`config.mk`:
```
export PLATFORM = ihp-sg13g2
export DESIGN_NAME = bus_if_split_flat
export DESIGN_NICKNAME = d
export VERILOG_FILES = /design/src/rtl/bus_if_split_if.sv /design/src/rtl/bus_if_split.sv /design/src/flat_wrapper.sv
export SDC_FILE = /design/constraint.sdc
export NUM_CORES = 1
export LEC_CHECK = 0
export ABC_AREA = 1
export BUFFER_PORTS_ARGS = -buffer_cell sg13g2_buf_2
export CORE_ASPECT_RATIO = 2
export CORE_UTILIZATION = 31
export CTS_BUF_LIST = sg13g2_buf_16
export DETAILED_ROUTE_END_ITERATION = 8
export GPL_ROUTABILITY_DRIVEN = 1
export PLACE_DENSITY = 0.8
export SLEW_MARGIN = 10
export SYNTH_ARGS = -nofsm -noshare
export SYNTH_HDL_FRONTEND = slang
export SYNTH_SLANG_ARGS = --single-unit
export TNS_END_PERCENT = 50
```
`constraint.sdc`:
```
create_clock -name Clk -period 1.03 [get_ports Clk]
set_clock_uncertainty 0.05 [all_clocks]
set_input_delay 0.103 -clock Clk [delete_from_list [all_inputs] [get_ports Clk]]
set_output_delay 0.103 -clock Clk [all_outputs]
set_load 0.01 [all_outputs]
```
`src/rtl/bus_if_split_if.sv`:
```
// Point-to-point request/response bus between one master and one slave.
// Command, write data and byte enables travel together; one response per command.
interface bus_if_split_if (
  input logic Clk
);
  localparam int unsigned ADDR_W = 32;
  localparam int unsigned DATA_W = 32;
  localparam int unsigned CMD_W  = 3;
  localparam int unsigned RESP_W = 2;
  localparam int unsigned BE_W   = DATA_W / 8;

  logic                MReset_n;
  logic [CMD_W-1:0]    MCmd;
  logic [ADDR_W-1:0]   MAddr;
  logic [DATA_W-1:0]   MData;
  logic                MDataValid;
  logic [BE_W-1:0]     MByteEn;
  logic                SCmdAccept;
  logic                SDataAccept;
  logic [RESP_W-1:0]   SResp;
  logic [DATA_W-1:0]   SData;
  logic                MRespAccept;

  modport master (
    input  Clk,
    output MReset_n, MCmd, MAddr, MData, MDataValid, MByteEn, MRespAccept,
    input  SCmdAccept, SDataAccept, SResp, SData
  );

  modport slave (
    input  Clk,
    input  MReset_n, MCmd, MAddr, MData, MDataValid, MByteEn, MRespAccept,
    output SCmdAccept, SDataAccept, SResp, SData
  );
endinterface

```
`src/rtl/bus_if_split.sv`:
```
// Address-decoding 1-to-2 bus splitter; a small destination FIFO keeps
// responses to the master in command order.
module bus_if_split #(
  parameter logic [31:0]  OUT1_BASE     = 32'h8000_0000,
  parameter logic [31:0]  OUT1_MASK     = 32'h8000_0000,
  parameter int unsigned  NUM_IN_FLIGHT = 4
) (
  input logic          Clk,
  input logic          Reset,
  bus_if_split_if.slave  in,
  bus_if_split_if.master out_0,
  bus_if_split_if.master out_1
);
  localparam int unsigned PTR_W = (NUM_IN_FLIGHT > 1) ? $clog2(NUM_IN_FLIGHT) : 1;
  localparam int unsigned CNT_W = $clog2(NUM_IN_FLIGHT + 1);
  localparam logic [2:0]  CMD_IDLE  = 3'd0;
  localparam logic [1:0]  RESP_NULL = 2'd0;

  logic [NUM_IN_FLIGHT-1:0] dest_q;
  logic [PTR_W-1:0]         wr_ptr;
  logic [PTR_W-1:0]         rd_ptr;
  logic [CNT_W-1:0]         count;
  logic                     full;
  logic                     empty;
  logic                     sel;
  logic                     cmd_ok;
  logic                     sel_accept;
  logic                     push;
  logic                     head;
  logic                     resp_ok;
  logic [1:0]               head_resp;
  logic                     pop;

  assign full  = (count == CNT_W'(NUM_IN_FLIGHT));
  assign empty = (count == CNT_W'(0));
  assign head  = dest_q[rd_ptr];

  assign out_0.MReset_n = ~Reset;
  assign out_1.MReset_n = ~Reset;

  // Request decode and accept: forward only to the selected port, only when there is room.
  always_comb begin
    sel               = ((in.MAddr & OUT1_MASK) == OUT1_BASE);
    cmd_ok            = !Reset && !full && (in.MCmd != CMD_IDLE);
    out_0.MCmd        = CMD_IDLE;
    out_0.MAddr       = '0;
    out_0.MData       = '0;
    out_0.MDataValid  = 1'b0;
    out_0.MByteEn     = '0;
    out_1.MCmd        = CMD_IDLE;
    out_1.MAddr       = '0;
    out_1.MData       = '0;
    out_1.MDataValid  = 1'b0;
    out_1.MByteEn     = '0;
    if (cmd_ok) begin
      if (sel) begin
        out_1.MCmd       = in.MCmd;
        out_1.MAddr      = in.MAddr;
        out_1.MData      = in.MData;
        out_1.MDataValid = in.MDataValid;
        out_1.MByteEn    = in.MByteEn;
      end else begin
        out_0.MCmd       = in.MCmd;
        out_0.MAddr      = in.MAddr;
        out_0.MData      = in.MData;
        out_0.MDataValid = in.MDataValid;
        out_0.MByteEn    = in.MByteEn;
      end
    end
    sel_accept     = sel ? out_1.SCmdAccept : out_0.SCmdAccept;
    push           = cmd_ok && sel_accept;
    in.SCmdAccept  = push;
    in.SDataAccept = push;
  end

  // Response return: only the port at the FIFO head is listened to.
  always_comb begin
    resp_ok           = !Reset && !empty;
    in.SResp          = RESP_NULL;
    in.SData          = '0;
    out_0.MRespAccept = 1'b0;
    out_1.MRespAccept = 1'b0;
    head_resp         = head ? out_1.SResp : out_0.SResp;
    if (resp_ok) begin
      if (head) begin
        in.SResp          = out_1.SResp;
        in.SData          = out_1.SData;
        out_1.MRespAccept = in.MRespAccept;
      end else begin
        in.SResp          = out_0.SResp;
        in.SData          = out_0.SData;
        out_0.MRespAccept = in.MRespAccept;
      end
    end
    pop = resp_ok && in.MRespAccept && (head_resp != RESP_NULL);
  end

  // FIFO payload needs no reset; stale entries are never read while empty.
  always_ff @(posedge Clk) begin
    if (push) begin
      dest_q[wr_ptr] <= sel;
    end
  end

  always_ff @(posedge Clk) begin
    if (Reset) begin
      wr_ptr <= '0;
      rd_ptr <= '0;
      count  <= '0;
    end else begin
      if (push) begin
        wr_ptr <= (wr_ptr == PTR_W'(NUM_IN_FLIGHT - 1)) ? '0 : wr_ptr + PTR_W'(1);
      end
      if (pop) begin
        rd_ptr <= (rd_ptr == PTR_W'(NUM_IN_FLIGHT - 1)) ? '0 : rd_ptr + PTR_W'(1);
      end
      case ({push, pop})
        2'b10:   count <= count + CNT_W'(1);
        2'b01:   count <= count - CNT_W'(1);
        default: count <= count;
      endcase
    end
  end
endmodule

```
`src/flat_wrapper.sv`:
```
// flat-port wrapper written by rule: the top's interface ports become plain ports
module bus_if_split_flat 
#(
  parameter logic [31:0]  OUT1_BASE     = 32'h8000_0000,
  parameter logic [31:0]  OUT1_MASK     = 32'h8000_0000,
  parameter int unsigned  NUM_IN_FLIGHT = 4
)
  (Clk, Reset, in_MReset_n, in_MCmd, in_MAddr, in_MData, in_MDataValid, in_MByteEn, in_MRespAccept, in_SCmdAccept, in_SDataAccept, in_SResp, in_SData, out_0_MReset_n, out_0_MCmd, out_0_MAddr, out_0_MData, out_0_MDataValid, out_0_MByteEn, out_0_MRespAccept, out_0_SCmdAccept, out_0_SDataAccept, out_0_SResp, out_0_SData, out_1_MReset_n, out_1_MCmd, out_1_MAddr, out_1_MData, out_1_MDataValid, out_1_MByteEn, out_1_MRespAccept, out_1_SCmdAccept, out_1_SDataAccept, out_1_SResp, out_1_SData);
  bus_if_split_if in_i (.Clk(Clk));
  bus_if_split_if out_0_i (.Clk(Clk));
  bus_if_split_if out_1_i (.Clk(Clk));
  input logic Clk;
  input logic Reset;
  input wire logic [$bits(in_i.MReset_n)-1:0] in_MReset_n;
  input wire logic [$bits(in_i.MCmd)-1:0] in_MCmd;
  input wire logic [$bits(in_i.MAddr)-1:0] in_MAddr;
  input wire logic [$bits(in_i.MData)-1:0] in_MData;
  input wire logic [$bits(in_i.MDataValid)-1:0] in_MDataValid;
  input wire logic [$bits(in_i.MByteEn)-1:0] in_MByteEn;
  input wire logic [$bits(in_i.MRespAccept)-1:0] in_MRespAccept;
  output wire logic [$bits(in_i.SCmdAccept)-1:0] in_SCmdAccept;
  output wire logic [$bits(in_i.SDataAccept)-1:0] in_SDataAccept;
  output wire logic [$bits(in_i.SResp)-1:0] in_SResp;
  output wire logic [$bits(in_i.SData)-1:0] in_SData;
  output wire logic [$bits(out_0_i.MReset_n)-1:0] out_0_MReset_n;
  output wire logic [$bits(out_0_i.MCmd)-1:0] out_0_MCmd;
  output wire logic [$bits(out_0_i.MAddr)-1:0] out_0_MAddr;
  output wire logic [$bits(out_0_i.MData)-1:0] out_0_MData;
  output wire logic [$bits(out_0_i.MDataValid)-1:0] out_0_MDataValid;
  output wire logic [$bits(out_0_i.MByteEn)-1:0] out_0_MByteEn;
  output wire logic [$bits(out_0_i.MRespAccept)-1:0] out_0_MRespAccept;
  input wire logic [$bits(out_0_i.SCmdAccept)-1:0] out_0_SCmdAccept;
  input wire logic [$bits(out_0_i.SDataAccept)-1:0] out_0_SDataAccept;
  input wire logic [$bits(out_0_i.SResp)-1:0] out_0_SResp;
  input wire logic [$bits(out_0_i.SData)-1:0] out_0_SData;
  output wire logic [$bits(out_1_i.MReset_n)-1:0] out_1_MReset_n;
  output wire logic [$bits(out_1_i.MCmd)-1:0] out_1_MCmd;
  output wire logic [$bits(out_1_i.MAddr)-1:0] out_1_MAddr;
  output wire logic [$bits(out_1_i.MData)-1:0] out_1_MData;
  output wire logic [$bits(out_1_i.MDataValid)-1:0] out_1_MDataValid;
  output wire logic [$bits(out_1_i.MByteEn)-1:0] out_1_MByteEn;
  output wire logic [$bits(out_1_i.MRespAccept)-1:0] out_1_MRespAccept;
  input wire logic [$bits(out_1_i.SCmdAccept)-1:0] out_1_SCmdAccept;
  input wire logic [$bits(out_1_i.SDataAccept)-1:0] out_1_SDataAccept;
  input wire logic [$bits(out_1_i.SResp)-1:0] out_1_SResp;
  input wire logic [$bits(out_1_i.SData)-1:0] out_1_SData;
  assign in_i.MReset_n = in_MReset_n;
  assign in_i.MCmd = in_MCmd;
  assign in_i.MAddr = in_MAddr;
  assign in_i.MData = in_MData;
  assign in_i.MDataValid = in_MDataValid;
  assign in_i.MByteEn = in_MByteEn;
  assign in_i.MRespAccept = in_MRespAccept;
  assign in_SCmdAccept = in_i.SCmdAccept;
  assign in_SDataAccept = in_i.SDataAccept;
  assign in_SResp = in_i.SResp;
  assign in_SData = in_i.SData;
  assign out_0_MReset_n = out_0_i.MReset_n;
  assign out_0_MCmd = out_0_i.MCmd;
  assign out_0_MAddr = out_0_i.MAddr;
  assign out_0_MData = out_0_i.MData;
  assign out_0_MDataValid = out_0_i.MDataValid;
  assign out_0_MByteEn = out_0_i.MByteEn;
  assign out_0_MRespAccept = out_0_i.MRespAccept;
  assign out_0_i.SCmdAccept = out_0_SCmdAccept;
  assign out_0_i.SDataAccept = out_0_SDataAccept;
  assign out_0_i.SResp = out_0_SResp;
  assign out_0_i.SData = out_0_SData;
  assign out_1_MReset_n = out_1_i.MReset_n;
  assign out_1_MCmd = out_1_i.MCmd;
  assign out_1_MAddr = out_1_i.MAddr;
  assign out_1_MData = out_1_i.MData;
  assign out_1_MDataValid = out_1_i.MDataValid;
  assign out_1_MByteEn = out_1_i.MByteEn;
  assign out_1_MRespAccept = out_1_i.MRespAccept;
  assign out_1_i.SCmdAccept = out_1_SCmdAccept;
  assign out_1_i.SDataAccept = out_1_SDataAccept;
  assign out_1_i.SResp = out_1_SResp;
  assign out_1_i.SData = out_1_SData;
  bus_if_split #(.OUT1_BASE(OUT1_BASE), .OUT1_MASK(OUT1_MASK), .NUM_IN_FLIGHT(NUM_IN_FLIGHT)) u_core (.Clk(Clk), .Reset(Reset), .in(in_i), .out_0(out_0_i), .out_1(out_1_i));
endmodule
```
==> out/qor.txt, run 1 <==
Status = complete, but fails checks
Violated checks = negative setup slack
Worst-Margin Slew = 169.7 ps
Die width = 112.1 µm
Register-to-Register Path Depth = 10
Most common cell after layout, fill and taps aside = buf_2
Synth warnings = 1
Min setup slack post-route = -363.4 ps
Skew-Pair Late Insertion Delay = 120 ps
Core area = 11,610 µm²
GRT Util Overall = 0.1294
R2R setup slack = -360 ps
Layout cell share with drive strength beyond 1 = 0.6444
Die ar. = 21,220 µm²
Total power = 4.535 mW
GRT overflow = 0
Number of antenna diodes = 0
Total of max-cap violations = 0
RSZ-0062 raised after global routing = yes
First-pass GRT wire length = 29.58 mm
Sequential element share of the synthesized area = 0.1462
Worst Hold Endpoint = u_core.count[2]
# rows = 40
Leakage = 280.9 nW
WS Path Type = reg -> reg
Placement Setup Slack = -183.9 ps
GP Congestion = 0.6985
Dpl hpwl = 17.74 mm
Yosys top cell area share = 0.2874
Hold Crit Depth = 5
CTS tree = built
Register bit total from synthesis = 11
WP data required = 970 ps
Final wirelength = 24.50 mm
Startpoint types = flip-flop
Initial antenna violation count = 0
Clock root buffer = buf_16
Tcrit/Tclk final = 1.353
Number of max-fanout violations in the final report = 0
H-tree depth = 1
Vias = 4,500
Cts-stage hold buffer count = 0
Initial DRC Count = 350
Reg clk slew, reported paths = 20 ps
Synth top area cells = nor2_1, inv_1, dfrbpq_1
Max clock buf depth = 2
Final min period = 1393 ps
CP max FO = 5
DRC errors left = 0
Hold_sp = Reset
Reg2reg start = u_core.count[1]
Wirelength per Cell = 28.75 µm
Post-synth cell types = 22
Vias in the first global route = 3,849
Area Overhead vs Synth = 153.8%
Port Buffer Count = 327
Maximum vdd ir drop = 4.716 mV
Mapped Cells = 438
Pwr/cell area = 484.6 nW/µm²
Number of CTS-inserted buffers = 3
IO Pins = 332
Crit path capture type = flip-flop
Crit Reg-Reg Endpoint = u_core.count[1]
Pin count of the biggest net entering global routing = 9
Synth Cell Area = 3687 µm²
NumNets Final = 1,001
Yosys top cell by area = nor2_1
Final Hold Fails = 0
Drt via density = 5.282
Post-Syn Area per Cell = 8.417 µm²
Total negative slack = -48,680 ps
Router iterations before antenna repair = 4
Final number of setup-violating endpoints = 190
Worst Path Arrival = 1330 ps
Chip height = 189.2 µm
Starting density of the core = 0.3175
Fmax = 717.7 MHz
Taps Inserted = 0
Slew headroom = 0.9323
Max Transition Viols Final = 0
Worst Hold Class = in -> reg
Commonest non-fill, non-tap cells in the layout = buf_2, nor2_2, inv_1
ANT nets after route = 0
# clock sinks = 11
what timing repair did:
action / 4_1_cts / 5_1_grt
pin swaps: 17 / 19
endpoints found under the setup margin: 189 / 192
setup buffers: 19 / 8
gates resized for setup: 110 / 137
worst max-delay path, stage by stage (launching register included):
cell	delay, ps
dfrbpq_1	170
nand2b_1	100
o21ai_1	170
nor2_2	100
buf_1	90
buf_1	70
nand2_2	80
nand3_1	170
nand2b_1	80
nand2_1	70
a21oi_1	100
metal layers:
layer   GRT usage  part of all wire  routed length (µm)  up-vias
Metal5          0           0.00037                   9        -
Metal4    0.01644             0.089                2173        6
Metal3     0.2097              0.46               11210      311
Metal2     0.3021              0.45               11100     2078
Metal1          -                 -                   -     2105
through the flow:
stage               instances  instance area, µm²  hold slack [ps]    util
CTS                       846                8417            266.3  0.7248
global placement          823                7361            252.1  0.6339
floorplan                 448                3765            105.7       -
global route              852                9357            295.0  0.8058
finish                    852                9357            276.1  0.8058
detailed placement        823                7361            275.5  0.6339
how the worst max path moves through the flow:
stage	startpoint	endpoint	slack [ps]	depth (start not counted)
after global routing	u_core.count[0]	u_core.count[1]	-440	11
after detailed placement	u_core.rd_ptr[0]	in_SData[6]	-180	10
after floorplan	u_core.count[0]	u_core.count[0]	-30	10
after CTS	u_core.count[0]	out_0_MAddr[10]	-240	10
final	u_core.count[1]	u_core.count[1]	-360	10
after global placement	u_core.rd_ptr[0]	in_SData[5]	-120	10
power breakdown:
part           total, mW  switching [mW]  internal (mW)
combinational       3.25            1.46           1.79
clock              0.566           0.139          0.427
sequential         0.720          0.0312          0.689
total               4.53            1.63           2.90
kinds of logic after synthesis:
group	share of synthesized area
AND/OR/NAND/NOR	0.4099
buffers and inverters	0.2426
other	0.003937
flip-flops	0.1462
multiplexers	0.004921
AO/OA/AOI/OAI	0.1885
XOR/XNOR	0.003937
cell usage after synthesis:
| cell type | count |
|---|---|
| nor3_1 | 7 |
| nor2b_1 | 1 |
| nand4_1 | 1 |
| nand3_1 | 9 |
| nand2_1 | 22 |
| tiehi | 1 |
| nand2b_1 | 3 |
| nand2_2 | 6 |
| buf_2 | 14 |
| a21oi_1 | 36 |
| dfrbpq_1 | 11 |
| o21ai_1 | 39 |
| nor2_1 | 146 |
| nor2_2 | 2 |
| xnor2_1 | 1 |
| inv_2 | 4 |
| buf_1 | 14 |
| a21oi_2 | 1 |
| nand3b_1 | 1 |
| tielo | 1 |
| inv_1 | 117 |
| mux2_1 | 1 |
state kept, by name, indices dropped and copies added (netlist names):
| name | flops |
|---|---|
| u_core.count | 3 |
| u_core.dest_q | 4 |
| u_core.wr_ptr | 2 |
| u_core.rd_ptr | 2 |
cell type report:
type / instances / area, µm²
Clock buffer: 3 / 136.1
Clock inverter: 1 / 5.443
Fill cell: 379 / 2255
Inverter: 121 / 685.8
Multi-Input combinational cell: 276 / 2781
Sequential cell: 11 / 540.7
Tie cell: 12 / 87.09
Timing Repair Buffer: 428 / 5120
(Power assumes the default switching activity.)
==> run 2, diff against run 1 <==
Settings changed: CTS_CLUSTER_SIZE from default to 6, PLACE_DENSITY 0.8 to 0.77, REMOVE_ABC_BUFFERS from default to 1.
==> run 2 against run 1 <==
  * The run still ends with negative setup slack unresolved
  * Die area stayed put
  * Clock power barely moved
  * Core utilization is 0.25 points lower
  * Worst hold slack worse by 170 ps
  * Combinational power fell by 6%
  * Clock-buffer cell count is the same
  * Cell area decreased by 0.31%
  * Sequential share of layout area is essentially flat
  * Final cell count grew 1.3%
  * Fmax increased by 4.4%
  * Non-clock buffer count is 11 higher
  * Highest routed layer unchanged
  * Setup slack improved by 58 ps
==> out/qor.txt, run 2 (synthesis results as in run 1) <==
Taps Inserted = 0 (unchanged)
Vias in the first global route = 3,888 (+1.0%)
CTS tree = built
Pin count of the biggest net entering global routing = 9 (unchanged)
# rows = 40 (unchanged)
Filler instances = 439 (+16%)
Critical Path, Cell by Cell = inv_4 > nand2_2 > nand3_1 > nand2_2 > buf_2 > nand2b_1 > nand2_2 > nand2_2 > nand3_1 > buf_1 > nand3_1 > a21oi_2
Worst setup endpoint = u_core.count[1]
Cts-stage hold buffer count = 0 (unchanged)
Starting density of the core = 0.3175 (unchanged)
Final hold slack = 104.0 ps (-172.1 ps)
CP peak stage delay = 200 ps (+30 ps)
Multi-input logic area = 2821 µm² (+1.4%)
Crit path capture type = flip-flop
Number of flip-flops in the largest register = 4 (unchanged)
Final wirelength = 24.37 mm (-0.53%)
Final min period = 1335 ps (-58.27 ps)
Leakage = 267.6 nW (-4.7%)
Placement Setup Slack = -246.8 ps (-62.90 ps)
Largest registers = u_core.dest_q x4, u_core.count x3
Status = complete, but fails checks
WP data required = 980 ps (about the same)
Final Hold Fails = 0 (unchanged)
Reg clk slew, reported paths = 20 ps (about the same)
Commonest non-fill, non-tap cells in the layout = buf_2, nor2_2, inv_1
GRT overflow = 0 (unchanged)
Most common cell after layout, fill and taps aside = buf_2
Clock root buffer = buf_16
Tcrit/Tclk final = 1.296 (-0.05657)
CP max FO = 3 (-2)
Wirelength per Cell = 28.23 µm (-1.8%)
Number of max-fanout violations in the final report = 0 (unchanged)
Layout cell share with drive strength beyond 1 = 0.6477 (+0.003374)
Die width = 112.1 µm (unchanged)
IO Pins = 332 (unchanged)
GRT Util Overall = 0.1326 (+0.003196)
Skew-Pair Late Insertion Delay = 120 ps (about the same)
H-tree depth = 1 (unchanged)
Router iterations before antenna repair = 4 (unchanged)
Crit path max-delay family = simple AND/OR/NAND/NOR gates
Register-to-Register Path Depth = 12 (+2)
Worst Path Arrival = 1280 ps (-50 ps)
FF/Latch Area = 542.5 µm² (+0.34%)
Reg2reg start = u_core.rd_ptr[0]
Crit Reg-Reg Endpoint = u_core.count[1]
WS Path Type = reg -> reg
Worst-Margin Slew = 162.1 ps (-7.575 ps)
Chip height = 189.2 µm (unchanged)
Worst Hold Class = in -> reg
Most frequent CP cell = nand2_2
Worst path slowest cell = dfrbpq_2
Total power = 4.342 mW (-4.2%)
Maximum vdd ir drop = 5.233 mV (+11%)
Core area = 11,610 µm² (unchanged)
RSZ-0062 raised after global routing = yes
Number of CTS-inserted buffers = 3 (unchanged)
Worst Setup SP = u_core.rd_ptr[0]
GP Congestion = 0.7384 (+5.7%)
Slew headroom = 0.9353 (+0.003021)
Vias = 4,349 (-3.4%)
NumNets Final = 1,012 (+1.1%)
Final number of setup-violating endpoints = 189 (-0.53%)
Area Overhead vs Synth = 153.0%
Port Buffer Count = 327 (unchanged)
Total of max-cap violations = 0 (unchanged)
Fmax = 749.0 MHz (+4.4%)
ANT nets after route = 0 (unchanged)
Drt via density = 5.039 (-4.6%)
Max clock buf depth = 2 (unchanged)
# clock sinks = 11 (unchanged)
Stages on worst setup path = 12 (+2)
Util after Layout = 0.8033 (-0.002500)
Startpoint types = flip-flop
Worst path bufs/invs = 3 (+1)
R2R setup slack = -310 ps (+60 ps)
DRC errors left = 0 (unchanged)
Top reg by flops = u_core.dest_q
Initial DRC Count = 379 (+8.3%)
Min setup slack post-route = -305.1 ps (+58.27 ps)
Number of antenna diodes = 0 (unchanged)
Initial antenna violation count = 0 (unchanged)
First-pass GRT wire length = 30.16 mm (+1.9%)
Violated checks = negative setup slack
Total negative slack = -39,290 ps (+9385 ps)
Dpl hpwl = 18.59 mm (+4.8%)
Max Transition Viols Final = 0 (unchanged)
Die ar. = 21,220 µm² (unchanged)
Pwr/cell area = 465.5 nW/µm² (-3.9%)
## run 2: cell count changes in the layout (fill, tap and decap cells not counted), sizes merged
| cell | delta |
|---|---|
| buf | +11 |
## run 2: worst min-delay path by stage
stage                                 end  depth (start not counted)  slack (ps)  startpoint
after floorplan           u_core.count[1]                          1         110       Reset
after CTS                 u_core.count[0]                          2         100       Reset
final                     u_core.count[1]                          2         100       Reset
after global routing      u_core.count[1]                          2         100       Reset
after global placement    u_core.count[1]                          2         220       Reset
after detailed placement  u_core.count[0]                          2         230       Reset
## run 2: power by group
group          switching, mW  internal, mW  total [mW]
logic                   1.43          1.62        3.06
registers             0.0304         0.691       0.721
clock network          0.139         0.427       0.566
total                   1.60          2.74        4.34
## run 2: repair_timing
action / in CTS / in global routing
resized for setup: 128 / 134
setup buffers: 24 / 13
pin swaps: 13 / 16
endpoints found under the setup margin: 190 / 192
## run 2: routing by layer
layer | track usage | up-vias | routed length (µm) | share of wire
Metal1 | - | 2128 | - | -
Metal2 | 0.2964 | 1964 | 10890 | 0.45
Metal3 | 0.2353 | 255 | 11970 | 0.49
Metal4 | 0.003946 | 2 | 1489 | 0.061
Metal5 | 0 | - | 8 | 0.00033
## run 2: metrics by stage
step,cell area (µm²),instances
2_1_floorplan,3531,420
3_3_place_gp,7317,828
3_5_place_dp,7332,830
4_1_cts,8470,858
5_1_grt,9328,863
6_report,9328,863
## run 2: layout make-up
cell class	count	area share
flip-flops and latches	11	0.05816
clock buffers	3	0.01459
multi-input cells	276	0.3025
repair buffers	439	0.5404
inverters	121	0.07450
tie cells	12	0.009337
clock inverters	1	0.0005835
==> run 3, diff against run 2 <==
Settings changed: CORE_ASPECT_RATIO 2 to 1.2, CORE_UTILIZATION 31 to 34, PLACE_DENSITY 0.77 to 0.93.
Clock period 1.03 ns to 1.5 ns, I/O delays scaled along.
==> run 3 against run 2 <==
  * The flow now finishes without violations
  * Register-to-register slack better by 470 ps
  * First-iteration DRC count fell by 28%
  * Non-clock buffer count shrank 64
  * Total power shrank 51%
  * Global-route usage barely moved
  * Clock-buffer cell count did not move
  * Sequential share of layout area grew 1.8 points
  * Sequential power down 31%
  * Cell area decreased by 24%
  * Clock power decreased by 32%
  * Critical path type is now reg -> out
  * Largest power group unchanged
==> out/qor.txt, run 3 (synthesis results as in run 1) <==
Core area = 10,370 µm² (-11%)
Final wirelength = 20.11 mm (-17%)
Die width = 130.1 µm (+16%)
Total of max-cap violations = 0 (unchanged)
Chip height = 149.1 µm (-21%)
Fmax = 723.6 MHz
Most common cell after layout, fill and taps aside = buf_2
Layout cell share with drive strength beyond 1 = 0.4556 (-0.1922)
Pin count of the biggest net entering global routing = 9 (unchanged)
Vias in the first global route = 3,476 (-11%)
Worst-Margin Slew = 157.8 ps (-4.354 ps)
Port Buffer Count = 327 (unchanged)
WP data required = 1300 ps (+320 ps)
GRT overflow = 0 (unchanged)
GP Congestion = 0.7488 (+1.4%)
Taps Inserted = 0 (unchanged)
Register-to-Register Path Depth = 11 (-1)
FF/Latch Area = 538.9 µm² (-0.67%)
Number of flip-flops in the largest register = 4 (unchanged)
WS Path Type = reg -> out
Initial antenna violation count = 0 (unchanged)
Vias = 3,831 (-12%)
Crit path capture type = primary output
Final hold slack = 160.0 ps (+56.03 ps)
Worst Path Arrival = 1180 ps (-100 ps)
Skew-Pair Late Insertion Delay = 120 ps (about the same)
# clock sinks = 11 (unchanged)
CP max FO = 8 (+5)
Leakage = 274.9 nW (+2.7%)
Non-filler instance count after layout = 799 (-7.4%)
CTS tree = built
# rows = 29 (-28%)
Clock root buffer = buf_16
Worst Hold Class = in -> reg
Max Transition Viols Final = 0 (unchanged)
Final number of setup-violating endpoints = 0 (-100%)
Wirelength per Cell = 25.17 µm (-11%)
Area Overhead vs Synth = 91.44%
Dpl hpwl = 18.43 mm (-0.85%)
Drt via density = 4.795 (-4.9%)
Cts-stage hold buffer count = 0 (unchanged)
Post-Place Cells = 787 (-5.2%)
Final Hold Fails = 0 (unchanged)
Top reg by flops = u_core.dest_q
GRT Util Overall = 0.1331 (+0.0004645)
Pwr/cell area = 303.6 nW/µm² (-35%)
ANT nets after route = 0 (unchanged)
Commonest non-fill, non-tap cells in the layout = buf_2, nor2_1, inv_1
Filler instances = 509 (+16%)
Final min period = 1382 ps
Number of CTS-inserted buffers = 3 (unchanged)
Util after Layout = 0.6809 (-0.1224)
Die ar. = 19,390 µm² (-8.6%)
Max clock buf depth = 2 (unchanged)
Number of max-fanout violations in the final report = 0 (unchanged)
Router iterations before antenna repair = 5 (+1)
First-pass GRT wire length = 27.73 mm (-8.0%)
Maximum vdd ir drop = 4.681 mV (-11%)
Slew headroom = 0.9371 (+0.001737)
H-tree depth = 1 (unchanged)
Startpoint types = flip-flop
Largest registers = u_core.dest_q x4, u_core.count x3
Multi-input logic area = 2246 µm² (-20%)
Starting density of the core = 0.3557 (+0.03818)
Hold Crit Depth = 2 (unchanged)
Status = complete, no violations
Number of antenna diodes = 0 (unchanged)
Tcrit/Tclk final = 0.9213
Initial DRC Count = 274 (-28%)
IO Pins = 332 (unchanged)
DRC errors left = 0 (unchanged)
NumNets Final = 948 (-6.3%)
Reg clk slew, reported paths = 20 ps (about the same)
## run 3: where the power goes
part	internal, mW	total (mW)	switching (mW)
clock	0.293	0.383	0.0900
combinational	0.532	1.26	0.733
sequential	0.472	0.495	0.0231
## run 3: critical path, cell delays in order, from the launching register on
cell and delay, ps:
dfrbpq_1 200, inv_1 40, nand2b_1 50, inv_1 70, a21oi_2 160, buf_2 160, buf_2 140, o21ai_1 60
a21oi_1 80, buf_2 100
## run 3: through the flow
step | total power [mW] | instance area, µm² | TNS (ps) | worst slack (ps)
2_1_floorplan | 1.073 | 3531 | -24000 | -334.4
3_3_place_gp | 1.665 | 6824 | 0 | 147.3
3_5_place_dp | 1.719 | 6824 | 0 | 89.54
4_1_cts | 2.110 | 6971 | 0 | 19.61
5_1_grt | 2.280 | 7058 | -4.581 | -2.807
6_report | 2.143 | 7058 | 0 | 118.0
## run 3: final timing paths
kind                                        from                to  slack [ps]
worst min register to register  u_core.dest_q[3]  u_core.dest_q[3]         240
worst max register to register   u_core.count[0]   u_core.count[2]         160
worst max-delay path             u_core.count[0]       in_SData[4]         120
worst min-delay path                       Reset  u_core.wr_ptr[1]         160
## run 3: repair_timing
action	in CTS	in global routing
setup buffers	0	8
pin swaps	0	2
setup endpoints to repair	7	78
gates resized for setup	2	12
## run 3: final cells by class
| class | count | area share |
|---|---|---|
| Timing Repair Buffer | 375 | 0.4779 |
| Multi-Input combinational cell | 276 | 0.3183 |
| Inverter | 121 | 0.09512 |
| Sequential cell | 11 | 0.07635 |
| Clock buffer | 3 | 0.01928 |
| Tie cell | 12 | 0.01234 |
| Clock inverter | 1 | 0.0007712 |
## run 3: layer usage
metal / GRT usage / wire length, µm / up-vias
Metal5: 0 / 0 / -
Metal2: 0.3019 / 8535 / 1658
Metal3: 0.2382 / 10520 / 183
Metal1: - / - / 1990
Metal4: 0 / 1053 / 0
